<file path="config.mk">
export PLATFORM = asap7
export DESIGN_NAME = perceptron_cmd_ctrl
export DESIGN_NICKNAME = d
export VERILOG_FILES = /design/src/rtl/perceptron_cmd_ctrl.sv
export SDC_FILE = /design/constraint.sdc
export NUM_CORES = 1
export LEC_CHECK = 0
export ABC_CLOCK_PERIOD_IN_PS = 470
export BUFFER_PORTS_ARGS = -buffer_cell BUFx2_ASAP7_75t_R
export CAP_MARGIN = 30
export CORE_AREA = 1.2 1.2 19.8 20
export CORNER = BC
export DETAILED_ROUTE_END_ITERATION = 6
export DIE_AREA = 0 0 21 21.2
export PLACE_DENSITY = 0.61
export SYNTH_ARGS = -nofsm -noshare
export SYNTH_HDL_FRONTEND = slang
export SYNTH_SLANG_ARGS = --single-unit
</file>
<file path="constraint.sdc">
# times in ps, capacitances in fF
create_clock -name clk -period 470 [get_ports clk]
set_clock_uncertainty 5 [all_clocks]
set_input_delay 23.5 -clock clk [delete_from_list [all_inputs] [get_ports clk]]
set_output_delay 23.5 -clock clk [all_outputs]
set_load 1 [all_outputs]
</file>
<file path="src/rtl/perceptron_cmd_ctrl.sv">
// Byte-level command controller for the perceptron: parses request packets
// from the UART receiver, owns the weight/input registers feeding the
// datapath, and frames response packets toward the UART transmitter.
module perceptron_cmd_ctrl #(
  parameter int CLK_FREQ       = 12000000,
  parameter int TIMEOUT_CYCLES = CLK_FREQ / 100
) (
  input  logic        clk,
  input  logic        rst,
  input  logic [7:0]  rx_data,
  input  logic        rx_valid,
  input  logic        tx_busy,
  output logic        tx_start,
  output logic [7:0]  tx_data,
  output logic [15:0] weight1,
  output logic [15:0] weight2,
  output logic [15:0] input1,
  output logic [15:0] input2,
  output logic        weights_we,
  output logic        inputs_we,
  input  logic [15:0] result,
  output logic        pkt_error
);

  localparam int TMO_W = (TIMEOUT_CYCLES > 2) ? $clog2(TIMEOUT_CYCLES) : 1;
  localparam logic [TMO_W-1:0] TMO_LAST = TMO_W'(TIMEOUT_CYCLES - 1);

  localparam logic [7:0] OP_READ  = 8'd5;
  localparam logic [7:0] OP_WR_W  = 8'd50;
  localparam logic [7:0] OP_WR_I  = 8'd51;
  localparam logic [7:0] RSP_READ = 8'd100;
  localparam logic [7:0] RSP_OK   = 8'd101;
  localparam logic [7:0] RSP_ERR  = 8'd102;

  typedef enum logic [2:0] {
    IDLE,
    RX_PAYLOAD,
    COMMIT,
    TX_LOAD,
    TX_WAIT_BUSY,
    TX_WAIT_DONE
  } state_t;

  state_t           state;
  logic [7:0]       opcode;
  logic [1:0]       byte_cnt;
  logic [TMO_W-1:0] tmo_cnt;
  logic [31:0]      shadow;
  logic [7:0]       tx_buf [0:6];
  logic [2:0]       tx_len;
  logic [2:0]       tx_idx;

  // Packet parser, register bank and response framer in one registered FSM
  always_ff @(posedge clk or posedge rst) begin
    if (rst) begin
      state      <= IDLE;
      opcode     <= 8'd0;
      byte_cnt   <= 2'd0;
      tmo_cnt    <= '0;
      shadow     <= 32'd0;
      tx_len     <= 3'd0;
      tx_idx     <= 3'd0;
      tx_start   <= 1'b0;
      tx_data    <= 8'd0;
      weight1    <= 16'd0;
      weight2    <= 16'd0;
      input1     <= 16'd0;
      input2     <= 16'd0;
      weights_we <= 1'b0;
      inputs_we  <= 1'b0;
      pkt_error  <= 1'b0;
      for (int i = 0; i < 7; i++) tx_buf[i] <= 8'd0;
    end else begin
      weights_we <= 1'b0;
      inputs_we  <= 1'b0;
      pkt_error  <= 1'b0;
      case (state)
        IDLE: begin
          if (rx_valid) begin
            tx_idx <= 3'd0;
            if (rx_data == OP_READ) begin
              // Snapshot is taken now so later result changes cannot leak in
              tx_buf[0] <= RSP_READ;
              tx_buf[1] <= weight1[15:8];
              tx_buf[2] <= weight1[7:0];
              tx_buf[3] <= weight2[15:8];
              tx_buf[4] <= weight2[7:0];
              tx_buf[5] <= result[15:8];
              tx_buf[6] <= result[7:0];
              tx_len    <= 3'd7;
              state     <= TX_LOAD;
            end else if (rx_data == OP_WR_W || rx_data == OP_WR_I) begin
              opcode   <= rx_data;
              byte_cnt <= 2'd0;
              tmo_cnt  <= '0;
              state    <= RX_PAYLOAD;
            end else begin
              tx_buf[0] <= RSP_ERR;
              tx_len    <= 3'd1;
              pkt_error <= 1'b1;
              state     <= TX_LOAD;
            end
          end
        end
        RX_PAYLOAD: begin
          if (rx_valid) begin
            shadow   <= {shadow[23:0], rx_data};
            byte_cnt <= byte_cnt + 2'd1;
            tmo_cnt  <= '0;
            if (byte_cnt == 2'd3) state <= COMMIT;
          end else if (tmo_cnt == TMO_LAST) begin
            // Abandoned packet: drop the partial payload and report it
            shadow    <= 32'd0;
            pkt_error <= 1'b1;
            tx_buf[0] <= RSP_ERR;
            tx_len    <= 3'd1;
            tx_idx    <= 3'd0;
            state     <= TX_LOAD;
          end else if (tmo_cnt != '1) begin
            tmo_cnt <= tmo_cnt + 1'b1;
          end
        end
        COMMIT: begin
          // The write strobe lands on the same edge the new values appear
          if (opcode == OP_WR_I) begin
            input1    <= shadow[31:16];
            input2    <= shadow[15:0];
            inputs_we <= 1'b1;
          end else begin
            weight1    <= shadow[31:16];
            weight2    <= shadow[15:0];
            weights_we <= 1'b1;
          end
          tx_buf[0] <= RSP_OK;
          tx_len    <= 3'd1;
          tx_idx    <= 3'd0;
          state     <= TX_LOAD;
        end
        TX_LOAD: begin
          tx_data  <= tx_buf[tx_idx];
          tx_start <= 1'b1;
          state    <= TX_WAIT_BUSY;
        end
        TX_WAIT_BUSY: begin
          if (tx_busy) begin
            tx_start <= 1'b0;
            state    <= TX_WAIT_DONE;
          end
        end
        TX_WAIT_DONE: begin
          if (!tx_busy) begin
            tx_idx <= tx_idx + 3'd1;
            if (tx_idx + 3'd1 == tx_len) state <= IDLE;
            else                         state <= TX_LOAD;
          end
        end
        default: state <= IDLE;
      endcase
    end
  end

endmodule

</file>
==> results of run 1 <==
-- per-stage QoR --
| step | util | cells |
|---|---|---|
| global placement | 0.446 | 1290 |
| floorplan | - | 1091 |
| detailed placement | 0.447 | 1291 |
| global route | 0.485 | 1403 |
| CTS | 0.485 | 1403 |
| finish | 0.485 | 1403 |
-- cell families (layout without fill, tap and decap cells) --
group / count (synthesis) / count (layout) / share of synthesized area
xor+xnor: 1 / 1 / 0.00117
buf+inv: 185 / 359 / 0.0719
other cells: 1 / 194 / 0.000320
flops: 194 / 194 / 0.538
compound gates: 272 / 272 / 0.224
simple gates: 245 / 245 / 0.165
-- final cells by class --
cell class                      instances  area [sq um]  area share
Tie cell                              194          8.49      0.0507
Tap cell                              138          4.02      0.0241
Timing Repair Buffer                  191          14.6      0.0871
Clock inverter                         14          3.62      0.0216
Multi-Input combinational cell        518          53.4       0.319
Clock buffer                           18          3.60      0.0215
Sequential cell                       194          73.5       0.440
Inverter                              136          5.99      0.0358
-- final timing paths --
kind	startpoint	to	slack [ps]
max in group asynchronous	rst	tmo_cnt[2]	319
worst min-delay path	result[3]	tx_buf[3]	1
worst max register to register	state[2]	tx_buf[29]	130
worst max-delay path	state[2]	tx_buf[29]	130
min in group asynchronous	rst	weight1[10]	4
worst min register to register	tx_buf[54]	tx_buf[54]	35
-- power by group through the flow --
| stage | Sequential (W) | Combinational (W) | Clock, W |
|---|---|---|---|
| 6_report | 0.000900 | 0.000860 | 0.000520 |
| 3_5_place_dp | 0.000914 | 0.000838 | 0 |
| 4_1_cts | 0.000901 | 0.000864 | 0.000528 |
| 5_1_grt | 0.000913 | 0.000906 | 0.000546 |
| 2_1_floorplan | 0.000866 | 0.000719 | 0 |
| 3_3_place_gp | 0.000913 | 0.000833 | 0 |
-- cell usage after synthesis (2+ instances only) --
| cell | count |
|---|---|
| AOI211x1 | 2 |
| AND5x1 | 7 |
| AO21x1 | 53 |
| AND3x1 | 31 |
| AND2x2 | 48 |
| OAI21x1 | 5 |
| BUFx6f | 3 |
| AND4x1 | 13 |
| OA211x2 | 7 |
| OR2x2 | 8 |
| DFFASRHQNx1 | 194 |
| INVx1 | 135 |
| NOR3x1 | 5 |
| AO32x1 | 7 |
| BUFx2 | 42 |
| OR3x1 | 10 |
| OR5x1 | 3 |
| OR4x1 | 2 |
| NOR2x1 | 22 |
| OA21x2 | 106 |
| AO221x1 | 20 |
| AOI21x1 | 34 |
| BUFx3 | 3 |
| NAND2x1 | 94 |
| OAI22x1 | 35 |
-- worst reg2reg max path, stage by stage, from the launching register on --
cell and delay [ps]:
DFFASRHQNx1 72, AND4x1 77, NAND2x2 61, BUFx6f 56, NAND2x1 38, OA21x2 18
-- per-layer routing --
layer  wire [um]  share of wire  track usage  vias up
M7             0              0            0        -
M6             0              0            0        0
M5            67          0.022       0.0193        0
M4           280          0.094       0.0225       64
M3          1370           0.46        0.145      512
M2          1260           0.42        0.215     5472
M1             -              -            -     3517
-- flip-flops by register name, summed over array words and instances, names as in the netlist --
signal / flops
tx_len: 2
weight1: 16
weights_we: 1
tx_start: 1
tx_data: 8
opcode: 8
state: 3
input1: 16
weight2: 16
pkt_error: 1
tmo_cnt: 17
shadow: 32
inputs_we: 1
input2: 16
tx_idx: 3
tx_buf: 51
byte_cnt: 2
-- what timing repair did --
action	in CTS	in global routing
setup buffers	0	0
endpoints found under the hold margin	76	0
hold buffers	80	0
==> impl_metrics.toml, run 1 <==
[routing]
first_pass_iters = 4
drc = 0
routed_wl_um = 2980
drt-vias-per-instance = 6.82
vias = 9565
wl_per_cell_um = 2.12
drt_iter0_drc = 331
ant_nets = 0

[final_layout]
diodes = 0
syn_to_final_growth_pct = 22.3
fin_area_sq_um = 167
drive_gt1_frac = 0.317
mostFrequentLayoutCells = "DFFASRHQNx1, TIEHIx1, BUFx2, INVx1, OA21x2"
fillers = 1851
nets = 1280

[synth]
synth.area.top_cells = "DFFASRHQNx1, OA21x2, NAND2x1, INVx1, OAI22x1"
synth_top_cell_by_area = "DFFASRHQNx1"
synthesis.area_sq_um = 137
synth.distinct_cells = 34
synth.top_cell.area_share = 0.538
synth_seq_area_share = 0.538
ys_seq_elements = 194
ys.warnings.count = 1
ys.flop_type = "DFFASRHQNx1"
avgSynthCellArea_sq_um = 0.152
synthArstFlopShare = 1.00
syn_inst = 898

[pwr]
swShare = 0.399
power.density_nw_per_um2 = 13600
p_total_w = 0.00228
p_comb_frac = 0.377
peakVddDrop_v = 0.00396
pwr-share-seq = 0.395
pwr-share-clk = 0.228
p_sw_w = 0.000909
p_int_w = 0.00137
p_leak_nw = 81.4

[floorplanning]
initial_utilization = 0.396
die_area_sq_um = 445
core_sq_um = 345
fp.dieH_um = 21.2
row_count = 69
pin_count = 104
dieWidth_um = 21

[min_path]
whs_path_depth = 5
worst_hold_path_type = "input pin to register"

[sta]
min_period_over_period = 0.723
report.final.slew_viol_count = 0
worst_slack_ps = 130
fin_setup_tns_ps = 0
max-slew-margin-rel = 0.0286
hold_viol_final = 0
rsz0062_at_grt = "false"
worst_slew_pin_slew_ps = 311
setup_violations = 0
max_freq_ghz = 2.94
period_needed_ps = 340
finalHoldWorstSlack_ps = 1.29

[critical_path]
crit_type = "register to register"
cp-end-kind = "register"
cp_num_cells = 5
path_cells = "AND4x1, NAND2x2, BUFx6f, NAND2x1, OA21x2"
path_buf_inv = 1
arrival_ps = 384
slowest_stage = "AND4x1"
cp_slowest_stage_delay_ps = 75
cp_data_required_time_ps = 515
rr_worst_depth = 5
cpLargestDelayFamily = "simple AND/OR/NAND/NOR gates"
cp-start-kind = "register"
path_max_fanout = 50

[placement]
post_dp_cell_area_sq_um = 154
dpl.hpwl_um = 2110
gp_congestion = 0.544
io_buffer_count = 103
place_ws_ps = 154

[clocking]
cts_inserted_buffers = 17
clkTransAtPathRegs_ps = 18
clk_path_buf_depth = 2
clock_latency_ps = 66
h-tree-depth = 4
cts_tree = "done"
cts-root-buf = "BUFx4"
cts.repair.resized = 0
cts_sinks = 194

[run]
maxCapViolations = 0

[grt]
grt-ovfl-total = 0
grt_usage = 0.0810
grt_max_degree = 109
grt_pass1_wl_um = 4630
grt_pass1_vias = 8328

[outcome]
status = "finished clean"
No activity file was read; power rests on OpenSTA's default activity.
==> run 2, diff against run 1 <==
--- a/config.mk
+++ b/config.mk
@@ -5,7 +5,7 @@
 export SDC_FILE = /design/constraint.sdc
 export NUM_CORES = 1
 export LEC_CHECK = 0
-export ABC_CLOCK_PERIOD_IN_PS = 470
+export ABC_CLOCK_PERIOD_IN_PS = 350
 export BUFFER_PORTS_ARGS = -buffer_cell BUFx2_ASAP7_75t_R
 export CAP_MARGIN = 30
 export CORE_AREA = 1.2 1.2 19.8 20
==> constraint.sdc (replaced) <==
# times in ps, capacitances in fF
create_clock -name clk -period 350 [get_ports clk]
set_clock_uncertainty 5 [all_clocks]
set_input_delay 17.5 -clock clk [delete_from_list [all_inputs] [get_ports clk]]
set_output_delay 17.5 -clock clk [all_outputs]
set_load 1 [all_outputs]
==> impl_metrics.toml, run 2 (same netlist as run 1, synthesis figures left out) <==
[floorplanning]
fp.dieH_um = 21.2
initial_utilization = 0.396
pin_count = 104
dieWidth_um = 21
die_area_sq_um = 445
core_sq_um = 345
row_count = 69

[critical_path]
cp_num_cells = 7
arrival_ps = 321
cp_slowest_stage_delay_ps = 61
cpLargestDelayFamily = "buffers and inverters"
crit_path_frequent_cell = "BUFx3"
slowest_stage = "DFFASRHQNx1"
cp-end-kind = "register"
rr_worst_depth = 7
rrSetupSlack_ps = 74
path_cells = "INVx1, AND3x1, BUFx3, NAND2x1, BUFx3, OAI22x1, BUFx2"
worstSetupStartpoint = "state[0]"
cp-start-kind = "register"
crit_type = "register to register"
path_buf_inv = 4
rr_startpoint = "state[0]"
cp_data_required_time_ps = 395
worstReg2RegEnd = "shadow[0]"
crit_end = "shadow[0]"
path_max_fanout = 28

[final_layout]
final_common_cell = "BUFx2"
fin_cells = 1435
mostFrequentLayoutCells = "BUFx2, DFFASRHQNx1, TIEHIx1, INVx1, OA21x2"
seq_area_sq_um = 73.5
multi_input_area_sq_um = 53.4
drive_gt1_frac = 0.334
largest-register = "tx_buf"
reg.largest.list = "tx_buf (51), shadow (32), tmo_cnt (17)"
nets = 1312
fillers = 1790
largest_reg_flops = 51
syn_to_final_growth_pct = 24.1
diodes = 0

[pwr]
p_leak_nw = 83.5
peakVddDrop_v = 0.00574
power.density_nw_per_um2 = 18100

[placement]
dpl.hpwl_um = 2120
gp_congestion = 0.560
placed_cells = 1300
io_buffer_count = 103

[outcome]
status = "finished clean"

[clocking]
cts_inserted_buffers = 17
clk_path_buf_depth = 2
cts_tree = "done"
h-tree-depth = 4
post-cts-setup-buffers = 0
cts-root-buf = "BUFx4"
clock_latency_ps = 66
cts_sinks = 194
clkTransAtPathRegs_ps = 16

[sta]
max-slew-margin-rel = 0.294
hold_viol_final = 0
min_period_over_period = 0.788
period_needed_ps = 276
rsz0062_at_grt = "false"
setup_violations = 0
finalHoldWorstSlack_ps = 2.83
fin_setup_tns_ps = 0
report.final.slew_viol_count = 0
max_freq_ghz = 3.62
worst_slew_pin_slew_ps = 226

[min_path]
worst_hold_path_type = "input pin to register"

[grt]
grt-ovfl-total = 0
grt_pass1_wl_um = 4630
grt_pass1_vias = 8493
grt_max_degree = 98
grt_usage = 0.0813

[routing]
vias = 9700
ant_nets = 0
routed_wl_um = 3000
drc = 0
drt_iter0_drc = 247
wl_per_cell_um = 2.09
first_pass_iters = 4
drt-vias-per-instance = 6.76

[run]
maxCapViolations = 0
## run 2: metal layers
| metal | up-vias | wire length (um) | global-route usage |
|---|---|---|---|
| M3 | 530 | 1400 | 0.150 |
| M2 | 5529 | 1290 | 0.212 |
| M5 | 0 | 64 | 0.0189 |
| M4 | 60 | 250 | 0.0210 |
| M7 | - | 0 | 0 |
| M6 | 0 | 0 | 0 |
| M1 | 3581 | - | - |
## run 2: final cells by class
type / instances / area share
timing repair buffer: 223 / 0.101
clock buffer: 19 / 0.0219
sequential: 194 / 0.433
clock inverter: 13 / 0.0198
tie: 194 / 0.0500
inverter: 136 / 0.0354
tap: 138 / 0.0237
multi-input combinational: 518 / 0.315
## run 2: worst min-delay path, stage by stage
cell and delay, ps:
BUFx2 11, BUFx2 23, AO21x1 24, OAI21x1 9
## run 2: worst min-delay path by stage
stage	from	endpoint	slack, ps	depth (start not counted)
after CTS	rx_data[5]	shadow[5]	0.2	5
after floorplan	rx_data[1]	shadow[1]	15	2
after detailed placement	result[10]	tx_buf[10]	29	2
after global placement	result[7]	tx_buf[7]	29	2
final	rx_valid	byte_cnt[0]	3	4
after global routing	rx_valid	tmo_cnt[16]	0.03	4
## run 2: report_power, final
group | switching [W] | internal, W
sequential | 0.000250 | 0.000962
combinational | 0.000611 | 0.000562
clock | 0.000362 | 0.000332
total | 0.00122 | 0.00186
## run 2: timing repair
item                      CTS  global route
gates resized for setup     0             0
hold endpoints to repair  129             9
hold buffers              100             2
## run 2: per-stage QoR
stage	setup slack (ps)	cell area [sq um]	util	power (W)
final	74.1	170	0.492	0.00308
after global routing	66.1	170	0.492	0.00319
after CTS	78.9	169	0.491	0.00309
after floorplan	121	145	-	0.00212
after global placement	85.2	155	0.448	0.00235
after detailed placement	83.0	155	0.449	0.00236
==> run 3, diff against run 2 <==
--- a/config.mk
+++ b/config.mk
@@ -5,13 +5,14 @@
 export SDC_FILE = /design/constraint.sdc
 export NUM_CORES = 1
 export LEC_CHECK = 0
-export ABC_CLOCK_PERIOD_IN_PS = 350
+export ABC_AREA = 1
+export ABC_CLOCK_PERIOD_IN_PS = 280
 export BUFFER_PORTS_ARGS = -buffer_cell BUFx2_ASAP7_75t_R
 export CAP_MARGIN = 30
-export CORE_AREA = 1.2 1.2 19.8 20
+export CORE_AREA = 1.2 1.2 20.2 20.4
 export CORNER = BC
 export DETAILED_ROUTE_END_ITERATION = 6
-export DIE_AREA = 0 0 21 21.2
+export DIE_AREA = 0 0 21.4 21.6
 export PLACE_DENSITY = 0.61
 export SYNTH_ARGS = -nofsm -noshare
 export SYNTH_HDL_FRONTEND = slang
==> constraint.sdc (replaced) <==
# times in ps, capacitances in fF
create_clock -name clk -period 280 [get_ports clk]
set_clock_uncertainty 5 [all_clocks]
set_input_delay 14 -clock clk [delete_from_list [all_inputs] [get_ports clk]]
set_output_delay 14 -clock clk [all_outputs]
set_load 1 [all_outputs]
==> impl_metrics.toml, run 3 <==
[outcome]
status = "finished clean"

[grt]
gr-max-usage-layer = "M2"
grt_max_degree = 50
grt_usage = 0.0814
grt_use_m4 = 0.0163
grt_pass1_vias = 8971
use_m3 = 0.160
grt_pass1_wl_um = 4790
grt-ovfl-total = 0
grt_use_m2 = 0.204

[sta]
max_freq_ghz = 3.84
rsz0062_at_grt = "false"
report.final.slew_viol_count = 0
fin_setup_tns_ps = 0
finalHoldWorstSlack_ps = 1.55
hold_viol_final = 0
period_needed_ps = 260
max-slew-margin-rel = 0.456
min_period_over_period = 0.930
setup_violations = 0
worst_slew_pin_slew_ps = 174

[critical_path]
arrival_ps = 307
path_cells = "NOR2x2, NAND3x2, NOR2x2, NAND2x2, INVx2, OA21x2, BUFx3, OAI21x1, BUFx2"
cp_data_required_time_ps = 327
worstReg2RegEnd = "shadow[6]"
crit_type = "register to register"
path_buf_inv = 3
cp_num_cells = 9
crit_path_frequent_cell = "NOR2x2"
rrSetupSlack_ps = 20
rr_worst_depth = 9
cpLargestDelayFamily = "simple AND/OR/NAND/NOR gates"
path_max_fanout = 13
cp-end-kind = "register"
cp_slowest_stage_delay_ps = 57
rr_startpoint = "tmo_cnt[0]"
cp-start-kind = "register"
slowest_stage = "DFFASRHQNx1"

[placement]
gp_congestion = 0.550
dpl.hpwl_um = 2210
post_dp_cell_area_sq_um = 160
io_buffer_count = 103
placed_cells = 1404

[routing]
routed_wl_um = 3030
drt_iter0_drc = 239
wl_per_cell_um = 1.96
vias = 9763
drc = 0
ant_nets = 0
first_pass_iters = 4
drt-vias-per-instance = 6.31

[floorplanning]
core_sq_um = 358
row_count = 70
dieWidth_um = 21.4
fp.dieH_um = 21.6
initial_utilization = 0.396
die_area_sq_um = 462
pin_count = 104

[final_layout]
syn_to_final_growth_pct = 23.7
fin_cells = 1548
nets = 1423
largest_reg_flops = 51
final_common_cell = "BUFx2"
drive_gt1_frac = 0.243
reg.largest.list = "tx_buf (51), shadow (32), tmo_cnt (17)"
diodes = 0
mostFrequentLayoutCells = "BUFx2, INVx1, DFFASRHQNx1, TIEHIx1, AO21x1"
largest-register = "tx_buf"
fin_area_sq_um = 176

[synth]
syn_inst = 988
avgSynthCellArea_sq_um = 0.144
synth_seq_area_share = 0.518
ys.warnings.count = 1
ys.flop_type = "DFFASRHQNx1"
synth_most_common_cell = "INVx1"
synth_top_cell_by_area = "DFFASRHQNx1"
synthArstFlopShare = 1.00
synth.distinct_cells = 34
netlist_top_cells_count = "INVx1, DFFASRHQNx1, AO21x1"
synth.area.top_cells = "DFFASRHQNx1, AO21x1, NOR2x1, OAI21x1, INVx1"
synth.top_cell.area_share = 0.518
ys_seq_elements = 194
synthesis.area_sq_um = 142

[clocking]
cts_sinks = 194
post-cts-setup-buffers = 0
cts.repair.resized = 0
clk_path_buf_depth = 2
cts_inserted_buffers = 17
clkTransAtPathRegs_ps = 16
h-tree-depth = 4
cts_tree = "done"
cts-root-buf = "BUFx4"
clock_latency_ps = 67
cts_hold_buf = 112

[run]
maxCapViolations = 0

[pwr]
peakVddDrop_v = 0.00628
p_leak_nw = 83.5
power.density_nw_per_um2 = 22100

[min_path]
worst_hold_path_type = "input pin to asynchronous set/reset pin"
-- run 3: cell count changes after synthesis, sizes merged, moves of 15 or more --
cell   delta
AND2     -30
AOI22    +15
OA21     -90
AOI21    -23
AO221    -21
AO21     +73
INV      +65
NOR2    +110
OAI21    +78
OAI22    -28
-- run 3: area by class of cell --
type	instances	area, sq um
Fill cell	1879	183
Sequential cell	194	73.5
Multi-Input combinational cell	551	55.5
Timing Repair Buffer	236	17.9
Inverter	201	8.98
Tie cell	194	8.49
Tap cell	140	4.08
Clock buffer	20	3.85
Clock inverter	12	3.12
-- run 3: logic make-up after synthesis --
| kind of cell | count (synthesis) | share of synthesized area |
|---|---|---|
| other | 1 | 0.000308 |
| AO/OA/AOI/OAI | 266 | 0.196 |
| AND/OR/NAND/NOR | 280 | 0.189 |
| XOR/XNOR | 5 | 0.00565 |
| buffers and inverters | 242 | 0.0902 |
| flip-flops | 194 | 0.518 |
-- run 3: how the worst max path moves through the flow --
stage,start,endpoint,slack [ps]
final,tmo_cnt[0],shadow[6],20
after floorplan,state[1],tx_buf[49],66
after global routing,tmo_cnt[0],shadow[6],12
after detailed placement,tmo_cnt[0],shadow[25],37
after CTS,tmo_cnt[0],shadow[7],23
after global placement,tmo_cnt[0],shadow[26],41
-- run 3: stage by stage --
stage	utilization	setup slack (ps)	total power, W
2_1_floorplan	-	65.9	0.00266
3_3_place_gp	0.448	40.6	0.00295
3_5_place_dp	0.448	36.9	0.00296
4_1_cts	0.490	23.1	0.00389
5_1_grt	0.490	12.0	0.00402
6_report	0.490	19.5	0.00388
-- run 3: where the power goes --
part / leakage, nW / switching (W) / internal, W
combinational: 57.5 / 0.000919 / 0.000644
clock: 4.92 / 0.000454 / 0.000427
sequential: 21.1 / 0.000271 / 0.00116
total: 83.5 / 0.00164 / 0.00223
-- run 3: per-layer routing --
metal | vias up | wire length, um
M7 | - | 0
M1 | 3695 | -
M5 | 0 | 69
M4 | 65 | 215
M3 | 437 | 1460
M2 | 5566 | 1280
M6 | 0 | 0
-- run 3: worst register-to-register path: stages (launching register included) --
cell,delay [ps]
DFFASRHQNx1,57
NOR2x2,28
NAND3x2,22
NOR2x2,14
NAND2x2,20
INVx2,7
OA21x2,35
BUFx3,35
OAI21x1,11
BUFx2,15
